### src/rtl/axi_noc_wr_master.sv
// axi_noc_wr_master
// NoC egress to AXI4 write master. Each ejected packet (one header flit and
// then len+1 payload flits) is replayed as one INCR write burst. Only one
// transaction is outstanding at a time, and the phases run strictly AW, W, B.
//
// Ports:
//   aclk, arstn         clock, asynchronous active-low reset
//   pkt_*               NoC ejection flit stream (valid/ready, head flag, data)
//   aw*                 AXI write-address channel (burst/size/id are constants)
//   w*                  AXI write-data channel, passed straight through from pkt_*
//   b*                  AXI write-response channel
//   busy                high whenever a packet is in flight
//   err_cnt, drop_cnt   saturating counts of bad responses / dropped flits
module axi_noc_wr_master #(
   parameter int               ADDR_W = 32,
   parameter int               DATA_W = 32,
   parameter int               ID_W   = 4,
   parameter logic [ID_W-1:0]  TXN_ID = '0
) (
   input  logic                aclk,
   input  logic                arstn,
   input  logic                pkt_valid,
   output logic                pkt_ready,
   input  logic                pkt_head,
   input  logic [DATA_W-1:0]   pkt_data,
   output logic                awvalid,
   input  logic                awready,
   output logic [ADDR_W-1:0]   awaddr,
   output logic [7:0]          awlen,
   output logic [2:0]          awsize,
   output logic [1:0]          awburst,
   output logic [ID_W-1:0]     awid,
   output logic                wvalid,
   input  logic                wready,
   output logic [DATA_W-1:0]   wdata,
   output logic [DATA_W/8-1:0] wstrb,
   output logic                wlast,
   input  logic                bvalid,
   output logic                bready,
   input  logic [1:0]          bresp,
   input  logic [ID_W-1:0]     bid,
   output logic                busy,
   output logic [7:0]          err_cnt,
   output logic [7:0]          drop_cnt
);

   localparam int SIZE_I = $clog2(DATA_W/8);

   typedef enum logic [1:0] {IDLE, AW, W, B} state_t;

   state_t            state;
   logic [7:0]        beat_cnt;
   logic [ADDR_W-1:0] hdr_addr;
   logic [7:0]        hdr_len;
   logic              w_fire;

   function automatic logic [7:0] sat_inc(input logic [7:0] v);
      return (v == 8'hFF) ? v : v + 8'd1;
   endfunction

   // A 32-bit flit has no room for a full address plus a length, so the
   // header packs the length into the low byte and implies 256-byte alignment.
   generate
      if (DATA_W == 32) begin : g_hdr32
         assign hdr_addr = ADDR_W'({pkt_data[31:8], 8'h00});
         assign hdr_len  = pkt_data[7:0];
      end else begin : g_hdr_wide
         assign hdr_addr = pkt_data[ADDR_W-1:0];
         assign hdr_len  = pkt_data[ADDR_W+7:ADDR_W];
      end
   endgenerate

   assign awsize  = SIZE_I[2:0];
   assign awburst = 2'b01;
   assign awid    = TXN_ID;
   assign wstrb   = '1;

   // W phase is a direct pass-through: the flit stream drives the W channel
   // and wready back-pressures the NoC with no buffering in between.
   assign wvalid    = (state == W) && pkt_valid;
   assign wdata     = pkt_data;
   assign wlast     = (state == W) && (beat_cnt == 8'd0);
   assign pkt_ready = (state == IDLE) || ((state == W) && wready);
   assign w_fire    = wvalid && wready;

   always_ff @(posedge aclk or negedge arstn) begin
      if (!arstn) begin
         state    <= IDLE;
         awvalid  <= 1'b0;
         bready   <= 1'b0;
         busy     <= 1'b0;
         awaddr   <= '0;
         awlen    <= '0;
         beat_cnt <= '0;
         err_cnt  <= '0;
         drop_cnt <= '0;
      end else begin
         case (state)
            IDLE: begin
               if (pkt_valid) begin
                  if (pkt_head) begin
                     awaddr   <= hdr_addr;
                     awlen    <= hdr_len;
                     beat_cnt <= hdr_len;
                     awvalid  <= 1'b1;
                     busy     <= 1'b1;
                     state    <= AW;
                  end else begin
                     drop_cnt <= sat_inc(drop_cnt);
                  end
               end
            end
            AW: begin
               if (awready) begin
                  awvalid <= 1'b0;
                  state   <= W;
               end
            end
            W: begin
               // beat_cnt counts remaining beats down to 0 and is only
               // decremented on non-last beats, so len=255 never wraps.
               if (w_fire) begin
                  if (beat_cnt == 8'd0) begin
                     bready <= 1'b1;
                     state  <= B;
                  end else begin
                     beat_cnt <= beat_cnt - 8'd1;
                  end
               end
            end
            B: begin
               if (bvalid) begin
                  if ((bresp != 2'b00) || (bid != TXN_ID))
                     err_cnt <= sat_inc(err_cnt);
                  bready <= 1'b0;
                  busy   <= 1'b0;
                  state  <= IDLE;
               end
            end
            default: state <= IDLE;
         endcase
      end
   end

endmodule

### config.mk
export PLATFORM = asap7
export DESIGN_NAME = axi_noc_wr_master
export DESIGN_NICKNAME = d
export VERILOG_FILES = /design/src/rtl/axi_noc_wr_master.sv
export SDC_FILE = /design/constraint.sdc
export NUM_CORES = 1
export LEC_CHECK = 0
export BUFFER_PORTS_ARGS = -buffer_cell BUFx3_ASAP7_75t_R
export CORE_MARGIN = 2
export CORE_UTILIZATION = 50
export CORNER = BC
export DETAILED_ROUTE_END_ITERATION = 10
export HOLD_SLACK_MARGIN = 10.0
export PLACE_DENSITY = 0.82
export SETUP_SLACK_MARGIN = 15.0
export SLEW_MARGIN = 30
export SYNTH_ARGS = -nofsm -noshare
export SYNTH_HDL_FRONTEND = slang
export SYNTH_SLANG_ARGS = --single-unit
### constraint.sdc
# times in ps, capacitances in fF
create_clock -name aclk -period 210 [get_ports aclk]
set_input_delay 21 -clock aclk [delete_from_list [all_inputs] [get_ports aclk]]
set_output_delay 21 -clock aclk [all_outputs]
set_load 2 [all_outputs]
* Word level (Yosys, flattened, before mapping)
Cells that the tools add are included.
Widths: inputs -> output; s select.
** Operators by class
- Add/subtract/negate cells :: 3
- Equality and inequality tests :: 12
- Muxes and demuxes :: 21
- Bitwise gates (word level) :: 3
- Reduce and logical (&&, ||, !) cells :: 22
** Operators by type and width (number)
- $mux 8 :: 4
- $reduce_and 4->1 :: 5
- $add 8x1->8 const B :: 2
- $eq 8x8->1 const B :: 2
- $pmux 8 s2 :: 1
- $mux 2 :: 6
- $ne 2x2->1 const B :: 6
- $reduce_bool 2->1 :: 5
- $logic_not 8->1 :: 1
- $pmux 2 s4 :: 1
- $sub 8x1->8 const B :: 1
- $mux 1 :: 6
- $pmux 1 s2 :: 3
- $reduce_and 6->1 :: 1
- $reduce_and 5->1 :: 1
- $eq 2x2->1 const B :: 2
- $logic_and 1x1->1 :: 4
- $reduce_bool 4->1 :: 1
- $not 1->1 :: 3
- $reduce_and 3->1 :: 1
- $eq 2x1->1 const B :: 1
- $logic_not 2->1 :: 1
- $logic_or 1x1->1 :: 2
- $ne 2x1->1 const B :: 1
** Word-level totals
- Flip-flop bits (word level) :: 61
- Input port bits :: 45

* Longest topological paths before layout
Gate-level depths: netlist of run 1.
- Word-level depth :: 5
- Gate-level depth with buffers :: 7

* Least setup slack after synthesis of run 1
OpenSTA, ideal clock, no wires.
- Path kind :: register to register
- Start :: register beat_cnt[0]
- End :: register beat_cnt[5]
- Library setup time :: 14.7 ps
- Arrival :: 175.5 ps
- Data required time :: 195.3 ps
- Slack :: 19.8 ps
- Stages on the path, launching flop included :: 6
- Path buffers :: 0
- Clock period less this slack :: 190.2 ps
- Path through :: DFFASRHQNx1 AND4x2 AND5x2 OR3x2 AO21x1 AO22x2
** On the way
- Word-level cells in the longest chain between the ends :: 4
- Elaborated cells on any way between the ends :: 7
- Classes of those cells :: 1 x add/sub; 1 x eq/ne; 3 x mux; 2 x reduce/logical
** Ends and longest elaborated chain
- start: declaration :: line 52 : logic [7:0] beat_cnt;
- start signal: assignment :: line 104 : beat_cnt <= hdr_len;
- start signal: assignment :: line 127 : beat_cnt <= beat_cnt - 8'd1;
- $sub 8x1->8 :: line 127
- $mux 8 :: line 123 : if (beat_cnt == 8'd0) begin
- $mux 8 :: line 122 : if (w_fire) begin
- $pmux 8 s2 :: line 98 : case (state)
Parallel ways exist; a longest one is shown, timed or not. The select of a mux whose other input is x is not followed.
A chain may end at the register's enable or synchronous reset.

* Final worst setup path of run 1
- Start :: register state[1]
- End :: register err_cnt[6]
** On the way
- Word-level cells in the longest chain between the ends :: 2
** Ends and longest elaborated chain
- start: declaration :: line 51 : state_t state;
- start signal: assignment :: line 88 : state <= IDLE;
- start signal: assignment :: line 107 : state <= AW;
- start signal: assignment :: line 116 : state <= W;
- $eq 2x2->1 :: line 98
- $reduce_and 4->1 (no source line)
- end signal: assignment :: line 134 : err_cnt <= sat_inc(err_cnt);
- end: declaration :: line 43 : output logic [7:0] err_cnt,
Every way passes these cells.

==> metrics.yaml, run 1 <==
routing:
  drt_pre_antenna_iters: 4
  drtAntennaViolNets: 0
  drc_errors: 0
  route.m4.wl_um: 137
  dr_wl_m3_um: 719
  num_vias: 4200
  detail_route.wl_per_cell_um: 1.996
  avgViaCountPerCell: 6.052
  sum_of_routed_wire_length_over_all_layers_um: 1385
  drt_iter0_drc: 78
  detailed_routing_wirelength_on_m2_um: 403
die:
  initial_core_util_pct: 52.58
  die-area_um2: 192.0
  fp-row-count: 35
  horiz_die_dim_um: 13.86
  core_region_area_um2: 92.36
  floorplan.io_pins: 152
  die_boundary_height_um: 13.86
logic_synthesis:
  synthDominantCellAreaShare_pct: 47.61
  mean_instance_size_in_the_synthesized_netlist_um2: 0.1327
  synthDistinctLibCells: 33
  synth_ff_type: "DFFASRHQNx1_ASAP7_75t_R"
  synth_seq_area_share_pct: 47.61
  synth_async_sr_flop_share_pct: 100.0
  synth_compound_gate_area_share_pct: 15.40
  synth_cells: 366
  yosysWarningCount: 1
  synth_seq_cells: 61
  post_synth_fa_ha_maj_area_fraction_pct: 0
  yosysTopAreaCell: "DFFASRHQNx1_ASAP7_75t_R"
  synthSimpleGateAreaFrac_pct: 18.88
  main_combinational_cell_family_by_area_after_synthesis: "simple AND/OR/NAND/NOR gates"
  syn-cell-area_um2: 48.57
  synth_area_leaders: "DFFASRHQNx1_ASAP7_75t_R (48%), BUFx2_ASAP7_75t_R (9.9%), AO21x1_ASAP7_75t_R (7.7%)"
  post_synth_xor_area_fraction_pct: 1.981
setup_path:
  critical_path_class: "reg -> reg"
  logic_depth_of_the_worst_path_buffers_included: 6
  worstSetupEndpointType: "flip-flop"
  data_required_time_at_the_worst_endpoint_ps: 243
  slowest_delay_ps: 49
  worst_ep_arrival_time_ps: 228
  critical_path_peak_fanout: 5
  path_buf_inv: 1
  worst_setup_path_start_kind: "flip-flop"
  crit_chain: "BUFx3 -> NOR2x1 -> OA211x2 -> AND5x2 -> AND3x1 -> XNOR2x2"
  crit_path_top_delay_cell: "DFFASRHQNx1_ASAP7_75t_R"
  reg2reg_depth: 6
  cp_top_family: "simple AND/OR/NAND/NOR gates"
cts:
  clk-insertion-delay-late_ps: 45
  tritoncts: "built"
  path_clk_slew_ps: 22
  tritoncts.num_buffers: 9
  tritoncts_num_sinks: 61
  max_h_tree_level: 3
  ctsRootBufferMaster: "BUFx2_ASAP7_75t_R"
  max-clock-path-buffers: 2
outcome:
  status: "finished, final reports clean"
sta:
  slew_headroom_pct: 53.63
  min_clock_period_post_route_ps: 194.8
  finalHoldViolations: 0
  worst-slew-pin-transition_ps: 148.4
  pins_over_their_slew_limit: 0
  setup-tns-final_ps: 0
  fin_crit_sh_pct: 92.75
  setup_viol: 0
  rsz_0062_raised_after_global_routing: "yes"
  maxClockFrequency_mhz: 5134
  clock_skew_ps: 4.105
job:
  drv.max_cap_violation_count: 0
placement:
  numPlacedInstances: 586
  port-buffer-count: 130
  instance_area_after_placement_um2: 61.13
  globalplace.congestion: 0.5455
  dpl.hpwl_um: 1016
power_and_ir_drop:
  power.density_cell_area_nw_per_um2: 35700
  leakage_uw: 0.03604
  report.power.total_uw: 2495
  peakVddDrop_mv: 10.89
grt:
  maximum_number_of_pins_on_one_net_before_global_route_repair: 58
  first_pass_grt_wire_length_um: 2152
  groute.usage.overall_pct: 8.609
  global_route.overflow_total: 0
  vias_in_the_first_global_route: 4096
cells_and_area:
  fin_cells: 694
  finalCoreUtilization_pct: 75.67
  flow.area_growth_from_synthesis_pct: 43.92
  insertedDiodeCount: 0
  layout-drive-gt1-share_pct: 46.15
  fin_area_um2: 69.90
  layout_net_count: 664
worst_hold_path:
  hold_path_depth: 4
  worst_hold_path_type: "in -> reg"
[layer usage]
layer / up-vias / track usage (%) / share of wire [%]
M1: 1562 / - / -
M2: 2173 / 15.59 / 29
M3: 351 / 18.83 / 52
M4: 114 / 2.640 / 9.9
M5: 0 / 4.841 / 8.9
M6: 0 / 0 / 0
M7: - / 0 / 0
[layout make-up]
cell class | count | area, µm²
Sequential cell | 61 | 23.12
Clock inverter | 2 | 0.1604
Clock buffer | 14 | 1.443
Timing Repair Buffer | 231 | 19.32
Inverter | 58 | 2.552
Multi-Input combinational cell | 176 | 17.67
Tap cell | 70 | 2.041
Fill cell | 449 | 22.47
Tie cell | 82 | 3.587
[stage by stage]
| step | setup WS, ps | hold slack (ps) |
|---|---|---|
| finish | 15.22 | 10.87 |
| global placement | 18.68 | 37.66 |
| CTS | 16.84 | 10.58 |
| global route | 13.09 | 10.21 |
| floorplan | 19.83 | 4.097 |
| detailed placement | 15.91 | 38.25 |
[placed cells by master (no fill, tap or decap), types with 3 or more instances in the layout]
cell and count:
BUFx3_ASAP7_75t_R 152, BUFx2_ASAP7_75t_R 86, TIEHIx1_ASAP7_75t_R 67, DFFASRHQNx1_ASAP7_75t_R 61, INVx1_ASAP7_75t_R 57, AO21x1_ASAP7_75t_R 43
AND3x1_ASAP7_75t_R 42, TIELOx1_ASAP7_75t_R 15, OA21x2_ASAP7_75t_R 10, NAND2x1_ASAP7_75t_R 9, NOR2x1_ASAP7_75t_R 9, AND2x2_ASAP7_75t_R 8
OR3x1_ASAP7_75t_R 8, AOI21x1_ASAP7_75t_R 7, XNOR2x2_ASAP7_75t_R 6, OR2x2_ASAP7_75t_R 4, OR4x1_ASAP7_75t_R 4, OAI21x1_ASAP7_75t_R 4
OA211x2_ASAP7_75t_R 3, AO32x1_ASAP7_75t_R 3, BUFx6f_ASAP7_75t_R 3
[cell usage after synthesis (all sizes together) (2+ instances only)]
cell	number
AND2	9
AND3	42
AND4	3
AND5	2
AO21	43
AO22	2
AO32	3
AOI21	7
BUF	69
DFFASRHQN	61
INV	58
NAND2	10
NOR2	9
OA21	10
OA211	3
OAI21	4
OAI22	2
OR2	4
OR3	9
OR4	4
OR5	2
XNOR2	6
[kinds of logic after synthesis]
family                    Yosys count
buffers and inverters             127
xor gates and xnor gates            6
AOI/OAI and AO/OA                  75
DFF                                61
and+or+nand+nor                    95
other                               2
[path summary, 6_finish.rpt]
check	startpoint	endpoint	slack (ps)
min in group asynchronous	arstn	err_cnt[2]	13
max	state[1]	err_cnt[6]	15
min	pkt_data[6]	awlen[6]	11
max reg2reg	state[1]	err_cnt[6]	15
min reg2reg	err_cnt[0]	err_cnt[0]	42
max in group asynchronous	arstn	err_cnt[0]	143
[worst reg2reg max path, stage delays in order (launching register included)]
cell	delay [ps]
DFFASRHQNx1_ASAP7_75t_R	49
BUFx3_ASAP7_75t_R	20
NOR2x1_ASAP7_75t_R	12
OA211x2_ASAP7_75t_R	22
AND5x2_ASAP7_75t_R	37
AND3x1_ASAP7_75t_R	22
XNOR2x2_ASAP7_75t_R	21
[where the power goes]
| group | switching (µW) | internal [µW] |
|---|---|---|
| clock network | 162 | 159 |
| registers | 115 | 713 |
| logic | 657 | 689 |
| total | 934 | 1560 |
[flip-flops by register name (all words and copies together), names as in the netlist]
signal,cells
err_cnt,8
awvalid,1
bready,1
state,2
drop_cnt,8
awaddr,24
awlen,8
busy,1
beat_cnt,8
[repair_timing]
action | CTS | global route
endpoints found under the setup margin | 6 | 7
hold buffers | 73 | 1
endpoints found under the hold margin | 105 | 1
setup buffers | 10 | 7
gates resized for setup | 0 | 3
gates cloned | 1 | 0
pin swaps | 1 | 2
No activity file was read; power rests on OpenSTA's default activity.
==> run 2: changes to the inputs <==
Settings changed: HOLD_SLACK_MARGIN 10.0 to unset, PLACE_DENSITY 0.82 to 0.87.
==> metrics.yaml, run 2 (same netlist as run 1, synthesis figures left out) <==
outcome:
  status: "finished, final reports clean"
grt:
  maximum_number_of_pins_on_one_net_before_global_route_repair: 62
  vias_in_the_first_global_route: 3827
  groute.usage.overall_pct: 8.013
  global_route.overflow_total: 0
  first_pass_grt_wire_length_um: 1992
setup_path:
  critical_path_peak_fanout: 14
  data_required_time_at_the_worst_endpoint_ps: 254
  worst_ep_arrival_time_ps: 240
  crit_chain: "BUFx6f -> BUFx3 -> NAND2x2 -> OR3x1 -> OR4x1 -> OR3x1 -> AND2x2"
  worst_setup_path_start_kind: "flip-flop"
  worstSetupEndpointType: "flip-flop"
  ff2ff_setup_slack_ps: 15
  slowest_delay_ps: 49
  critical_path_class: "reg -> reg"
  crit_path_top_delay_cell: "DFFASRHQNx1_ASAP7_75t_R"
  crit_path_frequent_cell: "OR3x1_ASAP7_75t_R"
routing:
  drt_iter0_drc: 78
  avgViaCountPerCell: 6.012
  drtAntennaViolNets: 0
  drc_errors: 0
  route.m4.wl_um: 121
  detail_route.wl_per_cell_um: 1.971
  detailed_routing_wirelength_on_m2_um: 385
  sum_of_routed_wire_length_over_all_layers_um: 1297
  num_vias: 3956
  drt_pre_antenna_iters: 4
  dr_wl_m3_um: 653
sta:
  maxClockFrequency_mhz: 5117
  pins_over_their_slew_limit: 0
  fin_crit_sh_pct: 93.07
  clock_skew_ps: 4.174
  slew_headroom_pct: 52.69
  setup-tns-final_ps: 0
  setup_viol: 0
  rsz_0062_raised_after_global_routing: "yes"
  finalHoldViolations: 0
  min_clock_period_post_route_ps: 195.4
  worst-slew-pin-transition_ps: 151.4
cells_and_area:
  register_area_um2: 23.12
  largest_reg_flops: 24
  insertedDiodeCount: 0
  layout_net_count: 628
  finalCoreUtilization_pct: 72.44
  register_with_the_most_flip_flops: "awaddr"
  most_frequent_cells_in_the_layout: "BUFx3_ASAP7_75t_R (152), TIEHIx1_ASAP7_75t_R (67), DFFASRHQNx1_ASAP7_75t_R (61), INVx1_ASAP7_75t_R (57), BUFx2_ASAP7_75t_R (51)"
  fill_cells: 476
  flow.area_growth_from_synthesis_pct: 37.77
  layout-drive-gt1-share_pct: 42.86
  fin_cells: 658
  final_common_cell: "BUFx3_ASAP7_75t_R"
  area_occupied_by_multi_input_gates_um2: 17.67
cts:
  tritoncts: "built"
  max-clock-path-buffers: 2
  path_clk_slew_ps: 27
  max_h_tree_level: 3
  tritoncts.num_buffers: 9
  tritoncts_num_sinks: 61
  ctsRootBufferMaster: "BUFx2_ASAP7_75t_R"
  clk-insertion-delay-late_ps: 47
die:
  floorplan.io_pins: 152
  core_region_area_um2: 92.36
  fp-row-count: 35
  die-area_um2: 192.0
  initial_core_util_pct: 52.58
  die_boundary_height_um: 13.86
  horiz_die_dim_um: 13.86
power_and_ir_drop:
  total_switching_power_uw: 926.3
  leakage_uw: 0.03406
  peakVddDrop_mv: 10.35
  part_of_the_power_in_registers_pct: 34.2
  power_frac_comb_pct: 54.0
  power.density_cell_area_nw_per_um2: 36010
  power_report.internal_total_uw: 1483
  p_sw_share_pct: 38.45
  relative_contribution_of_the_clock_network_to_total_power_pct: 11.7
worst_hold_path:
  worst_hold_path_type: "in -> reg"
placement:
  dpl.hpwl_um: 1011
  port-buffer-count: 130
  numPlacedInstances: 587
  globalplace.congestion: 0.5475
job:
  drv.max_cap_violation_count: 0
==> run 2: changes by cell type in the layout (fill, tap and decap cells not counted) <==
| cell | change |
|---|---|
| BUFx2_ASAP7_75t_R | -35 |
| BUFx6f_ASAP7_75t_R | -2 |
| INVx4_ASAP7_75t_R | +2 |
| BUFx12_ASAP7_75t_R | -1 |
| INVx3_ASAP7_75t_R | +2 |
| INVx2_ASAP7_75t_R | -1 |
| BUFx8_ASAP7_75t_R | -1 |
==> run 2: what timing repair did <==
item,CTS,global route
pin swaps,1,3
setup buffers,9,5
hold endpoints to repair,69,5
setup endpoints to repair,10,8
hold buffers,40,1
resized for setup,0,3
==> run 2: cell type report <==
type | count | share of cell area [%]
tap | 70 | 3.051
clock inverter | 5 | 0.6102
tie | 82 | 5.361
inverter | 58 | 3.835
timing repair buffer | 195 | 24.73
clock buffer | 11 | 1.438
multi-input combinational | 176 | 26.41
sequential | 61 | 34.56
==> run 2: worst paths after layout <==
check                             start  cells past startpoint           to
min reg2reg                  err_cnt[0]                      1   err_cnt[0]
max reg2reg                    state[0]                      7  drop_cnt[6]
max in group asynchronous         arstn                      3   awaddr[31]
max                            state[0]                      7  drop_cnt[6]
min in group asynchronous         arstn                      3   err_cnt[2]
min                        pkt_data[29]                      4   awaddr[29]
==> run 2: metrics by stage <==
stage          hold WS (ps)  power [µW]  setup WS (ps)  area [µm²]
4_1_cts               3.744        2387          14.89       66.30
5_1_grt               1.876        2494          9.985       66.91
2_1_floorplan         4.097        1662          19.83       52.07
3_5_place_dp          37.80        2051          9.561       61.22
6_report              4.918        2409          14.55       66.91
3_3_place_gp          37.23        2032          13.48       61.22
==> run 2: worst max-delay path, delay by kind of cell (launching register included) <==
family | cells | cell delay (ps)
buf+inv | 2 | 37
flops | 1 | 49
simple gates | 5 | 106
==> run 2: per-layer routing <==
layer / up-vias / share of wire [%] / global-route usage (%)
M7: - / 0 / 0
M6: 0 / 0 / 0
M5: 0 / 10 / 5.090
M4: 119 / 9.3 / 2.478
M3: 318 / 50 / 17.30
M2: 2029 / 30 / 14.23
M1: 1490 / - / -
==> run 2: power by group through the flow <==
| stage | logic (µW) | registers, µW | clock network, µW |
|---|---|---|---|
| 2_1_floorplan | 826 | 836 | 0 |
| 3_3_place_gp | 1180 | 851 | 0 |
| 3_5_place_dp | 1190 | 856 | 0 |
| 4_1_cts | 1280 | 823 | 285 |
| 5_1_grt | 1360 | 835 | 298 |
| 6_report | 1300 | 824 | 283 |
==> run 3: changes to the inputs <==
Settings changed: BUFFER_PORTS_ARGS -buffer_cell BUFx3_ASAP7_75t_R to -buffer_cell BUFx2_ASAP7_75t_R, CTS_CLUSTER_DIAMETER set to 10.
==> metrics.yaml, run 3 (same netlist as run 1, synthesis figures left out) <==
cts:
  clk-insertion-delay-late_ps: 46
  tritoncts: "built"
  tritoncts_num_sinks: 61
  path_clk_slew_ps: 25
  max_h_tree_level: 3
  tritoncts.num_buffers: 9
  max-clock-path-buffers: 2
  ctsRootBufferMaster: "BUFx2_ASAP7_75t_R"
die:
  die_boundary_height_um: 13.86
  horiz_die_dim_um: 13.86
  initial_core_util_pct: 52.58
  floorplan.io_pins: 152
  core_region_area_um2: 92.36
  die-area_um2: 192.0
  fp-row-count: 35
power_and_ir_drop:
  total_switching_power_uw: 917.8
  p_sw_share_pct: 40.40
  part_of_the_power_in_registers_pct: 36.4
  relative_contribution_of_the_clock_network_to_total_power_pct: 11.5
  power.density_cell_area_nw_per_um2: 35310
  leakage_uw: 0.03052
  power_report.internal_total_uw: 1354
  peakVddDrop_mv: 9.896
  power_frac_comb_pct: 52.0
routing:
  avgViaCountPerCell: 6.041
  dr_wl_m3_um: 657
  sum_of_routed_wire_length_over_all_layers_um: 1277
  detailed_routing_wirelength_on_m2_um: 365
  drc_errors: 0
  drtAntennaViolNets: 0
  drt_iter0_drc: 89
  drt_pre_antenna_iters: 4
  num_vias: 3933
  route.m4.wl_um: 133
  detail_route.wl_per_cell_um: 1.962
sta:
  slew_headroom_pct: 74.41
  fin_crit_sh_pct: 91.98
  pins_over_their_slew_limit: 0
  setup-tns-final_ps: 0
  finalHoldViolations: 0
  worst-slew-pin-transition_ps: 81.87
  min_clock_period_post_route_ps: 193.2
  clock_skew_ps: 4.567
  rsz_0062_raised_after_global_routing: "yes"
  maxClockFrequency_mhz: 5177
  setup_viol: 0
  fin_worst_hold_slack_ps: 2.657
  setup_ws_ps: 16.84
cells_and_area:
  largest_reg_flops: 24
  most_frequent_cells_in_the_layout: "BUFx2_ASAP7_75t_R (177), TIEHIx1_ASAP7_75t_R (67), DFFASRHQNx1_ASAP7_75t_R (61), INVx1_ASAP7_75t_R (57), AO21x1_ASAP7_75t_R (43)"
  fin_area_um2: 64.34
  finalCoreUtilization_pct: 69.66
  layout_net_count: 621
  insertedDiodeCount: 0
  layout-drive-gt1-share_pct: 42.17
  final_common_cell: "BUFx2_ASAP7_75t_R"
  register_with_the_most_flip_flops: "awaddr"
  flow.area_growth_from_synthesis_pct: 32.48
setup_path:
  r2r-start: "state[1]"
  crit_chain: "AND4x2 -> AND5x2 -> BUFx3"
  critical_path_class: "reg -> out"
  worst_setup_path_start_kind: "flip-flop"
  slowest_delay_ps: 47
  ff2ff_setup_slack_ps: 18
  worstSetupStartpoint: "beat_cnt[2]"
  r2r_end: "beat_cnt[0]"
  worstSetupEndpoint: "wlast"
  data_required_time_at_the_worst_endpoint_ps: 189
  crit_path_top_delay_cell: "DFFASRHQNx1_ASAP7_75t_R"
  reg2reg_depth: 7
  logic_depth_of_the_worst_path_buffers_included: 3
  critical_path_peak_fanout: 4
  cp_top_family: "simple AND/OR/NAND/NOR gates"
  worstSetupEndpointType: "output port"
  worst_ep_arrival_time_ps: 172
  path_buf_inv: 1
worst_hold_path:
  worst_hold_path_type: "in -> reg"
  hold_path_depth: 4
placement:
  globalplace.congestion: 0.5411
  instance_area_after_placement_um2: 59.30
  dpl.hpwl_um: 1009
  port-buffer-count: 130
  dp_slack_ps: 5.157
grt:
  maximum_number_of_pins_on_one_net_before_global_route_repair: 39
  groute.usage.overall_pct: 7.829
  first_pass_grt_wire_length_um: 1940
  vias_in_the_first_global_route: 3781
  global_route.overflow_total: 0
job:
  drv.max_cap_violation_count: 0
outcome:
  status: "finished, final reports clean"
## run 3: cell type report
class,instances,area (µm²)
clock buffers,9,0.6561
clock inverters,7,0.5978
fillers,504,28.02
inverters,58,2.552
multi-input cells,176,17.67
flip-flops and latches,61,23.12
well taps,70,2.041
tie cells,82,3.587
repair buffers,188,14.11
## run 3: tightest hold or removal path, cell delays in order
cell,delay [ps]
BUFx2_ASAP7_75t_R,11
BUFx2_ASAP7_75t_R,15
AOI21x1_ASAP7_75t_R,9
OAI22x1_ASAP7_75t_R,6
## run 3: metrics by stage
stage	cells	total power (µW)
4_1_cts	649	2276
6_report	651	2272
3_5_place_dp	586	1959
2_1_floorplan	446	1662
5_1_grt	651	2355
3_3_place_gp	586	1941
## run 3: worst min path at each step
stage	start	endpoint	slack [ps]
3_5_place_dp	arstn	err_cnt[4]	34
3_3_place_gp	arstn	err_cnt[3]	34
4_1_cts	pkt_data[0]	awlen[0]	1
2_1_floorplan	arstn	awaddr[10]	4
6_report	pkt_data[3]	beat_cnt[3]	3
5_1_grt	pkt_data[7]	awlen[7]	0.2
## run 3: power groups by stage
stage / clock (µW) / sequential, µW / combinational, µW
floorplan: 0 / 836 / 826
global placement: 0 / 860 / 1080
detailed placement: 0 / 866 / 1090
CTS: 266 / 829 / 1180
global route: 278 / 838 / 1240
finish: 262 / 828 / 1180
## run 3: per-layer routing
| layer | GRT usage, % | share of wire, % |
|---|---|---|
| M4 | 2.701 | 10 |
| M7 | 0 | 0 |
| M2 | 13.71 | 29 |
| M6 | 0 | 0 |
| M5 | 4.446 | 9.4 |
| M3 | 17.25 | 51 |
## run 3: repair_timing
item	in CTS	in global routing
hold endpoints to repair	59	0
pin swaps	3	4
hold buffers	39	0
gates resized for setup	2	0
setup endpoints to repair	10	5
setup buffers	8	2
